<file path="src/rtl/emu_scan_ctrl.sv">
// ============================================================================
//  Module      : emu_scan_ctrl
//  Description : Checkpoint sequencer for the emulated DUT's scan chains.
//                A host save/load command pauses the DUT clocks, then shifts
//                the FF chain followed by the RAM chain, one word per
//                transfer. Save streams words out and loops the FF chain
//                back onto itself, so DUT state is left intact. Load streams
//                host words into the chains.
//
//  Ports       : clk, rst              - host clock, sync active-high reset
//                host_pause / pause    - host run/pause request, DUT pause
//                                        (clock gate: EN = !pause || se)
//                cmd_valid/ready/load  - command handshake (0 save, 1 load)
//                done                  - one-cycle completion pulse
//                in_valid/ready/data   - load stream from host
//                out_valid/ready/data  - save stream to host
//                emu_ff_se/di/do       - FF scan chain
//                emu_ram_se/sd/di/do   - RAM scan chain (sd = 1 for load)
//
//  Build option: EMU_SCAN_CTRL_RAM_EN
//                defined   - FF phase is followed by a RAM phase
//                undefined - FF phase goes straight to DONE; RAM scan
//                            outputs are tied low and emu_ram_do is ignored
//
//  Revision    : 1.0 - initial release
// ============================================================================
`default_nettype none

module emu_scan_ctrl #(
    parameter int DATA_WIDTH = 64,
    parameter int FF_WORDS   = 16,
    parameter int RAM_WORDS  = 32
) (
    input  logic                  clk,
    input  logic                  rst,

    input  logic                  host_pause,
    output logic                  pause,

    input  logic                  cmd_valid,
    output logic                  cmd_ready,
    input  logic                  cmd_load,
    output logic                  done,

    input  logic                  in_valid,
    output logic                  in_ready,
    input  logic [DATA_WIDTH-1:0] in_data,

    output logic                  out_valid,
    input  logic                  out_ready,
    output logic [DATA_WIDTH-1:0] out_data,

    output logic                  emu_ff_se,
    output logic [DATA_WIDTH-1:0] emu_ff_di,
    input  logic [DATA_WIDTH-1:0] emu_ff_do,

    output logic                  emu_ram_se,
    output logic                  emu_ram_sd,
    output logic [DATA_WIDTH-1:0] emu_ram_di,
    input  logic [DATA_WIDTH-1:0] emu_ram_do
);

    // ------------------------------------------------------------------------
    // Constants
    // ------------------------------------------------------------------------
    localparam int c_MAX_WORDS = (FF_WORDS > RAM_WORDS) ? FF_WORDS : RAM_WORDS;
    localparam int c_CNT_W     = $clog2(c_MAX_WORDS + 1);

    // Counter value at which the current transfer is the last of its phase.
    localparam logic [c_CNT_W-1:0] c_FF_LAST  = c_CNT_W'(FF_WORDS - 1);
`ifdef EMU_SCAN_CTRL_RAM_EN
    localparam logic [c_CNT_W-1:0] c_RAM_LAST = c_CNT_W'(RAM_WORDS - 1);
`endif

    localparam logic [2:0] c_ST_IDLE   = 3'd0;
    localparam logic [2:0] c_ST_SETTLE = 3'd1;
    localparam logic [2:0] c_ST_FF     = 3'd2;
    localparam logic [2:0] c_ST_RAM    = 3'd3;
    localparam logic [2:0] c_ST_DONE   = 3'd4;

    // ------------------------------------------------------------------------
    // State
    // ------------------------------------------------------------------------
    logic [2:0]         r_state;
    logic               r_mode;     // latched cmd_load: 0 save, 1 load
    logic [c_CNT_W-1:0] r_cnt;      // words shifted in the current phase

    logic [2:0]         w_state_nx;
    logic               w_mode_nx;
    logic [c_CNT_W-1:0] w_cnt_nx;

    // ------------------------------------------------------------------------
    // Phase decode and transfer qualification
    // ------------------------------------------------------------------------
    logic w_ff_phase;
    logic w_ram_phase;
    logic w_xfer_phase;
    logic w_xfer;

    assign w_ff_phase   = (r_state == c_ST_FF);
    assign w_ram_phase  = (r_state == c_ST_RAM);
    assign w_xfer_phase = w_ff_phase | w_ram_phase;

    // A transfer happens on any shift-phase cycle where the host side of the
    // active stream is able to move a word. A stalled cycle leaves SE low so
    // the chain holds and the counter does not advance.
    assign w_xfer = w_xfer_phase & (r_mode ? in_valid : out_ready);

    // ------------------------------------------------------------------------
    // Next-state logic
    // ------------------------------------------------------------------------
    always_comb begin
        w_state_nx = r_state;
        w_mode_nx  = r_mode;
        w_cnt_nx   = r_cnt;

        case (r_state)
            c_ST_IDLE: begin
                // cmd_ready is high throughout IDLE, so valid alone accepts.
                if (cmd_valid) begin
                    w_mode_nx  = cmd_load;
                    w_cnt_nx   = '0;
                    w_state_nx = c_ST_SETTLE;
                end
            end

            c_ST_SETTLE: begin
                // One cycle with pause high and SE low so the DUT clock gates
                // close before the first shift.
                w_state_nx = c_ST_FF;
            end

            c_ST_FF: begin
                if (w_xfer) begin
                    if (r_cnt == c_FF_LAST) begin
                        w_cnt_nx   = '0;
`ifdef EMU_SCAN_CTRL_RAM_EN
                        w_state_nx = c_ST_RAM;
`else
                        w_state_nx = c_ST_DONE;
`endif
                    end else begin
                        w_cnt_nx = r_cnt + c_CNT_W'(1);
                    end
                end
            end

            c_ST_RAM: begin
`ifdef EMU_SCAN_CTRL_RAM_EN
                if (w_xfer) begin
                    if (r_cnt == c_RAM_LAST) begin
                        w_cnt_nx   = '0;
                        w_state_nx = c_ST_DONE;
                    end else begin
                        w_cnt_nx = r_cnt + c_CNT_W'(1);
                    end
                end
`else
                // Unreachable without a RAM phase; recover to IDLE.
                w_cnt_nx   = '0;
                w_state_nx = c_ST_IDLE;
`endif
            end

            c_ST_DONE: begin
                w_state_nx = c_ST_IDLE;
            end

            default: begin
                w_cnt_nx   = '0;
                w_state_nx = c_ST_IDLE;
            end
        endcase
    end

    always_ff @(posedge clk) begin
        if (rst) begin
            r_state <= c_ST_IDLE;
            r_mode  <= 1'b0;
            r_cnt   <= '0;
        end else begin
            r_state <= w_state_nx;
            r_mode  <= w_mode_nx;
            r_cnt   <= w_cnt_nx;
        end
    end

    // ------------------------------------------------------------------------
    // Control outputs: decodes of registered state
    // ------------------------------------------------------------------------
    // host_pause only passes through while idle; once a sequence starts the
    // DUT stays paused regardless of what the host does.
    assign pause     = (r_state != c_ST_IDLE) | host_pause;
    assign cmd_ready = (r_state == c_ST_IDLE);
    assign done      = (r_state == c_ST_DONE);
    assign out_valid = w_xfer_phase & ~r_mode;
    assign in_ready  = w_xfer_phase &  r_mode;

    // ------------------------------------------------------------------------
    // FF chain datapath
    // ------------------------------------------------------------------------
    // Save feeds the chain's own output back in, so after FF_WORDS shifts the
    // chain is rotated a full turn and holds its original contents.
    assign emu_ff_se = w_ff_phase & w_xfer;
    assign emu_ff_di = w_ff_phase ? (r_mode ? in_data : emu_ff_do)
                                  : {DATA_WIDTH{1'b0}};

    // ------------------------------------------------------------------------
    // RAM chain datapath and save stream mux
    // ------------------------------------------------------------------------
`ifdef EMU_SCAN_CTRL_RAM_EN
    assign emu_ram_se = w_ram_phase & w_xfer;
    assign emu_ram_sd = w_ram_phase & r_mode;
    assign emu_ram_di = w_ram_phase ? (r_mode ? in_data : emu_ram_do)
                                    : {DATA_WIDTH{1'b0}};

    always_comb begin
        out_data = {DATA_WIDTH{1'b0}};
        if (!r_mode) begin
            if (w_ff_phase) begin
                out_data = emu_ff_do;
            end else if (w_ram_phase) begin
                out_data = emu_ram_do;
            end
        end
    end
`else
    logic w_unused_ram;

    // RAM chain is not sequenced in this build; its read data is discarded.
    assign w_unused_ram = (^emu_ram_do) ^ w_ram_phase;

    assign emu_ram_se = 1'b0;
    assign emu_ram_sd = 1'b0;
    assign emu_ram_di = {DATA_WIDTH{1'b0}};

    always_comb begin
        out_data = {DATA_WIDTH{1'b0}};
        if (!r_mode && w_ff_phase) begin
            out_data = emu_ff_do;
        end
    end
`endif

endmodule

`default_nettype wire

</file>
<file path="config.mk">
export PLATFORM = asap7
export DESIGN_NAME = emu_scan_ctrl
export DESIGN_NICKNAME = d
export VERILOG_FILES = /design/src/rtl/emu_scan_ctrl.sv
export SDC_FILE = /design/constraint.sdc
export NUM_CORES = 1
export LEC_CHECK = 0
export BUFFER_PORTS_ARGS = -buffer_cell BUFx2_ASAP7_75t_R
export CAP_MARGIN = 30
export CORE_ASPECT_RATIO = 0.7
export CORE_UTILIZATION = 30
export CORNER = TC
export CTS_CLUSTER_SIZE = 8
export DETAILED_ROUTE_END_ITERATION = 6
export PLACE_DENSITY = 0.74
export REMOVE_ABC_BUFFERS = 1
export SLEW_MARGIN = 20
export SYNTH_ARGS = -nofsm -noshare
export SYNTH_HDL_FRONTEND = slang
export SYNTH_SLANG_ARGS = --single-unit
</file>
<file path="constraint.sdc">
# times in ps, capacitances in fF
create_clock -name clk -period 300 [get_ports clk]
set_input_delay 45 -clock clk [delete_from_list [all_inputs] [get_ports clk]]
set_output_delay 45 -clock clk [all_outputs]
set_load 5 [all_outputs]
</file>
==> results of run 1 <==
[cell type report]
type,instances,area (um2)
Clock buffer,4,0.423
Timing Repair Buffer,301,30.7
Multi-Input combinational cell,302,28.9
Fill cell,627,55.4
Tie cell,66,2.89
Tap cell,68,1.98
Inverter,13,0.714
Sequential cell,10,2.95
[Yosys cell counts]
| library cell | instances |
|---|---|
| AND3x2 | 1 |
| OR3x2 | 1 |
| BUFx3 | 7 |
| OR4x1 | 1 |
| NAND2x1 | 5 |
| AND4x2 | 1 |
| OA211x2 | 2 |
| OA22x2 | 1 |
| OR3x1 | 3 |
| INVx1 | 10 |
| DFFHQNx1 | 10 |
| OA21x2 | 2 |
| BUFx2 | 96 |
| AND2x2 | 130 |
| OR2x2 | 5 |
| AOI21x1 | 3 |
| AO21x2 | 1 |
| AND3x1 | 70 |
| AND5x2 | 1 |
| OAI21x1 | 1 |
| INVx2 | 3 |
| AND4x1 | 1 |
| AOI211x1 | 1 |
| TIELOx1 | 1 |
| AO32x1 | 2 |
| AO21x1 | 68 |
| AOI221x1 | 1 |
| AO33x2 | 1 |
[state kept, by name (all words and copies together) (netlist names)]
| name | flops |
|---|---|
| r_cnt | 6 |
| r_mode | 1 |
| r_state | 3 |
[layout by cell type, fill, tap and decap left out, types with 2 or more instances in the layout]
master / Yosys / routed
BUFx16f: 0 / 3
NAND2x1: 5 / 4
OR2x2: 5 / 5
BUFx10: 0 / 2
AOI21x1: 3 / 3
OR3x1: 3 / 3
BUFx4f: 0 / 4
OA21x2: 2 / 2
AO21x1: 68 / 68
BUFx4: 0 / 3
BUFx2: 96 / 191
AND2x4: 0 / 24
AND2x2: 130 / 106
DFFHQNx1: 10 / 9
BUFx3: 7 / 22
INVx1: 10 / 9
AND3x1: 70 / 70
TIELOx1: 1 / 66
AO32x1: 2 / 2
BUFx12f: 0 / 10
BUFx6f: 0 / 69
OA211x2: 2 / 2
INVx2: 3 / 3
[logic make-up after synthesis]
| kind of cell | Yosys count | synth area share [%] |
|---|---|---|
| compound gates | 83 | 20.4 |
| other cells | 1 | 0.114 |
| flops | 10 | 7.58 |
| buf+inv | 116 | 21.4 |
| simple gates | 219 | 50.5 |
[report_power, final]
group | switching (mW) | internal [mW] | total (mW)
registers | 0.00189 | 0.0426 | 0.0445
clock network | 0.0149 | 0.0240 | 0.0389
logic | 0.188 | 0.188 | 0.376
[metrics by stage]
step                      std cells  util [%]  hold slack (ps)  setup WS, ps
after floorplan                 391         -             39.7          -566
final                           764      55.3             13.1         -13.2
after detailed placement        738      46.0             65.8          20.0
after global placement          738      46.0             65.5          21.0
after global routing            764      55.3             13.3         -16.5
after CTS                       758      52.6             13.7         -9.77
[metal layers]
layer | track usage (%) | vias up | wire length [um]
M7 | 0 | - | 0
M6 | 0 | 0 | 0
M5 | 3.92 | 0 | 115
M4 | 6.85 | 156 | 294
M3 | 19.0 | 512 | 722
M2 | 20.6 | 2311 | 546
M1 | - | 1817 | -
[what timing repair did]
item / CTS / global route
cloned: 10 / 3
pin swaps: 12 / 10
gates resized for setup: 194 / 84
setup endpoints to repair: 123 / 130
setup buffers: 6 / 3
[critical path, stage by stage (launching register included)]
cell and delay (ps):
DFFHQNx3 77, BUFx12f 29, BUFx16f 24, AND2x4 21, AO21x1 24, AND2x2 22
BUFx6f 19
[path summary, 6_finish.rpt]
check	end	slack, ps
setup / recovery	emu_ff_di[39]	-13
hold / removal	r_state[1]	13
setup reg to reg	r_state[2]	21
hold reg to reg	r_cnt[3]	69
==> flow_metrics.env, run 1 <==
export IMPL_status="finished with violations"
export IMPL_violations="setup timing"
export IMPL_via_per_inst=6.28
export IMPL_htree_levels=1
export IMPL_vias=4796
export IMPL_drv_cap=0
export IMPL_hold_viol=0
export IMPL_fin_nets=896
export IMPL_hold_class="in2reg"
export IMPL_worst_slew_pin_slew_ps=59.7
export IMPL_p_per_area_nw_per_um2=6700
export IMPL_cp_required_ps=255
export IMPL_drcViolationCount=0
export IMPL_synth_cells=429
export IMPL_synth_top_cell_area_share_pct=29.5
export IMPL_synth_warnings=1
export IMPL_antenna_cells=0
export IMPL_clk_path_buf_depth=2
export IMPL_ant_nets=0
export IMPL_cts_clk_slew_worst_paths_ps=16
export IMPL_tns_ps=-522
export IMPL_relSlewSlack_pct=81.3
export IMPL_gp_congestion=0.575
export IMPL_setup_worst_path_start_class="flip-flop"
export IMPL_portBuffers=268
export IMPL_setup_slack_ps=-13.2
export IMPL_grt_ovfl_total=0
export IMPL_clk_latency_ps=48
export IMPL_fp_dieW_um=15.5
export IMPL_hold_depth=2
export IMPL_cp_startpoint="r_mode"
export IMPL_cts_sinks=10
export IMPL_fmax_mhz=3190
export IMPL_yosysTopAreaCell="AND2x2"
export IMPL_drv_slew=0
export IMPL_cp_max_fo=8
export IMPL_ys_seq_area_share_pct=7.58
export IMPL_start_util_pct=31.1
export IMPL_areaGrowthSynthToFinish_pct=78.0
export IMPL_dp_hpwl_um=1220
export IMPL_design_area_um2=68.5
export IMPL_rsz0062_at_grt="yes"
export IMPL_ios=399
export IMPL_cts_tree="built"
export IMPL_die_h_um=11.5
export IMPL_die_area_um2=178
export IMPL_p_leak_nw=88.7
export IMPL_grt_max_degree=35
export IMPL_post_dp_cell_area_um2=56.9
export IMPL_setup_viol=64
export IMPL_arrival_ps=268
export IMPL_grt_pass1_vias=4384
export IMPL_drtIter0Drc=57
export IMPL_syn_avg_cell_area_um2=0.0897
export IMPL_ys_top_cells_by_area="AND2x2 30%, BUFx2 18%, AND3x1 16%"
export IMPL_grt_pass1_wl_um=2350
export IMPL_synth_area_um2=38.5
export IMPL_fin_crit_ps=313
export IMPL_cts_buffers=3
export IMPL_ys_types=28
export IMPL_worstSetupPathType="reg2out"
export IMPL_hold_buffers=0
export IMPL_worstSetupEndpointType="primary output"
export IMPL_ir_drop_uv=2340
export IMPL_ys_ff_latch=10
export IMPL_placeableCoreArea_um2=124
export IMPL_drive_gt1_share_pct=65.7
export IMPL_root_buffer="BUFx4"
export IMPL_reg2reg_from="r_mode"
export IMPL_track_usage_pct=10.3
export IMPL_routedWlPerCell_um=2.20
export IMPL_fin_skew_ps=1.76
export IMPL_num_rows=34
export IMPL_fin_crit_sh_pct=104
export IMPL_drt_pass1_iter_count=2
export IMPL_wl_um=1680
export IMPL_power_uw=459
export IMPL_min_from="rst"
export IMPL_reg2reg_depth=7
(Power assumes the default switching activity.)
==> inputs of run 2 (changes only) <==
- clock period: 300 -> 373 ps (I/O delays scaled with it)
==> run 2 against run 1 <==
The flow now finishes without violations. Global-route usage fell by 1.2 points. Critical path depth fell by 1. Power fell by 34%. Sequential share of layout area rose by 0.86 points. Critical path type unchanged. Sequential power fell by 17%. Largest power group unchanged. Worst hold slack improved by 10 ps. Core utilization fell by 9.2 points.
==> flow_metrics.env, run 2 (synthesized netlist as in run 1, its figures left out) <==
export IMPL_reg2reg_from="r_mode"
export IMPL_hold_buffers=0
export IMPL_fmax_mhz=2740
export IMPL_areaGrowthSynthToFinish_pct=48.4
export IMPL_m2_usage_pct=17.4
export IMPL_wl_um=1430
export IMPL_p_per_area_nw_per_um2=5310
export IMPL_die_h_um=11.5
export IMPL_dp_hpwl_um=1220
export IMPL_grt_pass1_wl_um=2120
export IMPL_grt_ovfl_total=0
export IMPL_p_switching_uw=147
export IMPL_clk_latency_ps=48
export IMPL_drtIter0Drc=92
export IMPL_cp_startpoint="r_state[1]"
export IMPL_fin_skew_ps=1.58
export IMPL_vias=4456
export IMPL_largest_register="r_cnt"
export IMPL_setup_worst_path_start_class="flip-flop"
export IMPL_ff_latch_area_um2=2.95
export IMPL_start_util_pct=31.1
export IMPL_pwr_share_seq_pct=12.2
export IMPL_r2r_slack_ps=119
export IMPL_multi_input_area_um2=27.3
export IMPL_grt_max_degree=83
export IMPL_fin_crit_ps=365
export IMPL_power_share_switching_pct=48.4
export IMPL_hold_class="in2reg"
export IMPL_num_rows=34
export IMPL_gp_congestion=0.590
export IMPL_worstSetupPathType="reg2out"
export IMPL_tns_ps=0
export IMPL_grt_pass1_vias=4154
export IMPL_setup_slack_ps=8.03
export IMPL_portBuffers=268
export IMPL_worstSetupEndpointType="primary output"
export IMPL_drive_gt1_share_pct=64.3
export IMPL_htree_levels=1
export IMPL_relSlewSlack_pct=73.3
export IMPL_combPwrFrac_pct=77.6
export IMPL_via_per_inst=6.02
export IMPL_largest_reg_flops=6
export IMPL_fin_crit_sh_pct=97.8
export IMPL_status="finished clean"
export IMPL_grtUsagem3_pct=16.4
export IMPL_drt_pass1_iter_count=4
export IMPL_cts_clk_slew_worst_paths_ps=16
export IMPL_hold_viol=0
export IMPL_cp_max_fo=33
export IMPL_fin_nets=872
export IMPL_clk_path_buf_depth=2
export IMPL_final_cell_mix="268 x BUFx2, 130 x AND2x2, 70 x AND3x1"
export IMPL_cts_sinks=10
export IMPL_fp_dieW_um=15.5
export IMPL_hold_ws_ps=23.5
export IMPL_post_dp_cell_area_um2=56.5
export IMPL_pre_cts_ws_ps=64.7
export IMPL_drcViolationCount=0
export IMPL_top_usage_layer="M2"
export IMPL_arrival_ps=309
export IMPL_rr_endpoint="r_cnt[4]"
export IMPL_worst_slew_pin_slew_ps=85.3
export IMPL_ios=399
export IMPL_rsz0062_at_grt="no"
export IMPL_cts_tree="built"
export IMPL_p_clk_share_pct=10.3
export IMPL_reg2reg_depth=6
export IMPL_track_usage_pct=9.08
export IMPL_critPathCapture="out_data[41]"
export IMPL_cts_buffers=3
export IMPL_p_leak_nw=59.1
export IMPL_root_buffer="BUFx4"
export IMPL_routedWlPerCell_um=1.93
export IMPL_design_area_um2=57.1
export IMPL_cp_required_ps=317
export IMPL_post_route_util_pct=46.1
export IMPL_setup_viol=0
export IMPL_fillers=725
export IMPL_placeableCoreArea_um2=124
export IMPL_ant_nets=0
export IMPL_drv_slew=0
export IMPL_grt_util_m4_pct=6.48
export IMPL_p_int_uw=157
export IMPL_reg_top3="r_cnt: 6 flops, r_state: 3 flops, r_mode: 1 flops"
export IMPL_die_area_um2=178
export IMPL_drv_cap=0
export IMPL_ir_drop_uv=1540
export IMPL_antenna_cells=0
export IMPL_final_common_cell="BUFx2"
## run 2: what timing repair did
| item | in CTS | in global routing |
|---|---|---|
| resized for setup | 0 | 0 |
| setup buffers | 0 | 2 |
| setup endpoints to repair | 0 | 11 |
## run 2: worst min-delay path by stage
| stage | startpoint | end | slack [ps] | cells past startpoint |
|---|---|---|---|---|
| 2_1_floorplan | rst | r_state[1] | 51 | 1 |
| 3_3_place_gp | r_cnt[3] | r_cnt[3] | 67 | 1 |
| 3_5_place_dp | r_cnt[3] | r_cnt[3] | 67 | 1 |
| 4_1_cts | rst | r_state[1] | 24 | 2 |
| 5_1_grt | rst | r_state[1] | 24 | 2 |
| 6_report | rst | r_state[1] | 23 | 2 |
## run 2: worst max-delay path, stage by stage, from the launching register on
cell and delay, ps:
DFFHQNx1 73, INVx2 23, AND3x2 47, BUFx3 51, AND3x1 32, BUFx2 28
## run 2: per-stage QoR
stage	cells	total power [mW]
2_1_floorplan	391	0.208
3_3_place_gp	734	0.272
3_5_place_dp	734	0.272
4_1_cts	738	0.303
5_1_grt	740	0.315
6_report	740	0.304
## run 2: layout make-up
type	count	area share (%)
flip-flops and latches	10	5.15
well taps	68	3.47
inverters	13	1.10
repair buffers	277	36.7
clock buffers	4	0.740
tie cells	66	5.05
multi-input cells	302	47.8
## run 2: power groups by stage
stage | Sequential [mW] | Clock [mW] | Combinational (mW)
finish | 0.0369 | 0.0313 | 0.235
detailed placement | 0.0392 | 0 | 0.233
global route | 0.0370 | 0.0326 | 0.245
global placement | 0.0392 | 0 | 0.233
CTS | 0.0382 | 0.0313 | 0.233
floorplan | 0.0472 | 0 | 0.161
## run 2: metal layers
| metal | wire length [um] | vias up |
|---|---|---|
| M4 | 272 | 153 |
| M7 | 0 | - |
| M6 | 0 | 0 |
| M3 | 574 | 432 |
| M1 | - | 1769 |
| M5 | 128 | 0 |
| M2 | 451 | 2102 |
==> inputs of run 3 (changes only) <==
==> constraint.sdc (replaced) <==
# times in ps, capacitances in fF
create_clock -name clk -period 373 [get_ports clk]
set_input_delay 18.65 -clock clk [delete_from_list [all_inputs] [get_ports clk]]
set_output_delay 18.65 -clock clk [all_outputs]
set_load 5 [all_outputs]
==> run 3 against run 2 <==
Combinational power down 2%. Non-clock buffer count unchanged. Clock skew down 0.072 ps. Fmax up 3.8%. Die area unchanged. Power down 1.7%. Via count down 1.8%. Global-route usage about the same. Core utilization down 0.46 points. Wire length down 0.84%. Cell area down 1.0%. Critical path depth unchanged. Largest power group unchanged.
==> flow_metrics.env, run 3 (synthesized netlist as in run 1, its figures left out) <==
export IMPL_status="finished clean"
export IMPL_p_leak_nw=57.5
export IMPL_wl_m4_um=274
export IMPL_root_buffer="BUFx4"
export IMPL_start_util_pct=31.1
export IMPL_fp_dieW_um=15.5
export IMPL_cp_required_ps=354
export IMPL_drt_pass1_iter_count=3
export IMPL_p_int_uw=153
export IMPL_final_cell_mix="271 x BUFx2, 130 x AND2x2, 70 x AND3x1"
export IMPL_tns_ps=0
export IMPL_hold_viol=0
export IMPL_track_usage_pct=9.08
export IMPL_setup_worst_path_start_class="flip-flop"
export IMPL_routedWlPerCell_um=1.91
export IMPL_wl_m3_um=588
export IMPL_crit_chain="BUFx6f, AND2x2, AO21x1, AND2x2, BUFx2"
export IMPL_cp_max_fo=91
export IMPL_hold_depth=3
export IMPL_gp_congestion=0.573
export IMPL_grt_max_degree=92
export IMPL_dp_hpwl_um=1200
export IMPL_cp_top_family="flip-flops"
export IMPL_worst_slew_pin_slew_ps=156
export IMPL_wl_um=1410
export IMPL_cts_tree="built"
export IMPL_cts_sinks=10
export IMPL_drive_gt1_share_pct=64.3
export IMPL_post_route_util_pct=45.6
export IMPL_vias=4375
export IMPL_wl_m2_um=439
export IMPL_ff_latch_area_um2=2.95
export IMPL_grt_pass1_wl_um=2110
export IMPL_reg2reg_from="r_state[1]"
export IMPL_power_share_switching_pct=48.9
export IMPL_worstSetupPathType="reg2out"
export IMPL_drtIter0Drc=47
export IMPL_worstSetupEndpointType="primary output"
export IMPL_hold_class="in2reg"
export IMPL_drcViolationCount=0
export IMPL_cpMostUsedCell="AND2x2"
export IMPL_p_per_area_nw_per_um2=5280
export IMPL_die_h_um=11.5
export IMPL_fmax_mhz=2840
export IMPL_drv_slew=0
export IMPL_power_uw=298
export IMPL_fin_crit_sh_pct=94.3
export IMPL_largest_reg_flops=6
export IMPL_areaGrowthSynthToFinish_pct=47.0
export IMPL_post_dp_cell_area_um2=55.9
export IMPL_cts_setup_buffers=0
export IMPL_rr_endpoint="r_cnt[4]"
export IMPL_p_clk_share_pct=10.3
export IMPL_cts_buffers=3
export IMPL_grt_ovfl_total=0
export IMPL_rsz0062_at_grt="no"
export IMPL_worst_path_max_delay_cell="DFFHQNx3"
export IMPL_drv_cap=0
export IMPL_fin_nets=872
export IMPL_design_area_um2=56.6
export IMPL_cts_clk_slew_worst_paths_ps=15
export IMPL_pwr_share_seq_pct=12.5
export IMPL_relSlewSlack_pct=51.1
export IMPL_p_switching_uw=146
export IMPL_combPwrFrac_pct=77.2
export IMPL_largest_register="r_cnt"
export IMPL_worstHoldEndpoint="r_state[1]"
export IMPL_num_rows=34
export IMPL_placeableCoreArea_um2=124
export IMPL_r2r_slack_ps=118
export IMPL_ios=399
export IMPL_fillers=695
export IMPL_htree_levels=1
export IMPL_arrival_ps=333
export IMPL_reg_top3="r_cnt: 6 flops, r_state: 3 flops, r_mode: 1 flops"
export IMPL_fin_crit_ps=352
export IMPL_fin_skew_ps=1.51
export IMPL_final_common_cell="BUFx2"
export IMPL_slowest_delay_ps=81
export IMPL_multi_input_area_um2=27.3
export IMPL_setup_viol=0
export IMPL_die_area_um2=178
export IMPL_ir_drop_uv=1520
export IMPL_reg2reg_depth=5
export IMPL_grt_pass1_vias=4116
export IMPL_via_per_inst=5.91
export IMPL_clk_path_buf_depth=2
export IMPL_antenna_cells=0
export IMPL_clk_latency_ps=48
export IMPL_crit_buf_inv=2
export IMPL_min_from="rst"
export IMPL_portBuffers=268
export IMPL_ant_nets=0
==> run 3: cell types whose count changed in the layout (fill, tap and decap cells not counted) <==
cell and change:
BUFx2 +3, BUFx24 -1, BUFx3 +1, BUFx6f -3
==> run 3: worst max-delay path by stage <==
stage                          start             to  slack, ps  cells after the start
after floorplan               r_mode       r_cnt[4]       -493                      5
after detailed placement  r_state[1]   out_data[37]         89                      5
after global placement    r_state[1]   out_data[37]         89                      5
after CTS                 r_state[1]   out_data[37]         35                      5
final                         r_mode  emu_ff_di[46]         21                      5
after global routing      r_state[1]   out_data[32]         24                      5
==> run 3: stage by stage <==
| step | setup WS (ps) | instances | hold slack (ps) |
|---|---|---|---|
| after floorplan | -493 | 391 | 13.4 |
| after global placement | 89.1 | 733 | 38.6 |
| after detailed placement | 88.9 | 733 | 39.4 |
| after CTS | 35.4 | 739 | 0.326 |
| after global routing | 23.9 | 740 | 3.26 |
| final | 21.4 | 740 | 2.68 |
==> run 3: layer usage <==
metal,global-route usage (%),vias to the layer above,part of all wire (%)
M5,3.99,0,7.9
M6,0,0,0
M4,6.88,153,19
M3,16.5,429,42
M7,0,-,0
M2,17.5,2024,31
M1,-,1769,-
==> run 3: power groups by stage <==
stage                     Combinational [mW]  Sequential (mW)  Clock, mW
after floorplan                        0.161           0.0472          0
after global placement                 0.230           0.0382          0
after detailed placement               0.230           0.0382          0
after CTS                              0.231           0.0372     0.0311
after global routing                   0.240           0.0373     0.0329
final                                  0.231           0.0372     0.0307
==> run 3: what timing repair did <==
item                      in CTS  in global routing
hold buffers                   2                  1
hold endpoints to repair       4                  1
gates resized for setup        0                  0
==> run 3: layout make-up <==
cell class,instances,share of cell area (%)
tie,66,5.10
tap,68,3.51
inverter,13,1.11
clock buffer,4,0.747
multi-input combinational,302,48.3
sequential,10,5.21
timing repair buffer,277,36.1
==> run 3: worst min-delay path, delay by kind of cell <==
kind / cells / cell delay (ps)
AOI/OAI and AO/OA: 1 / 10
buffers and inverters: 2 / 35
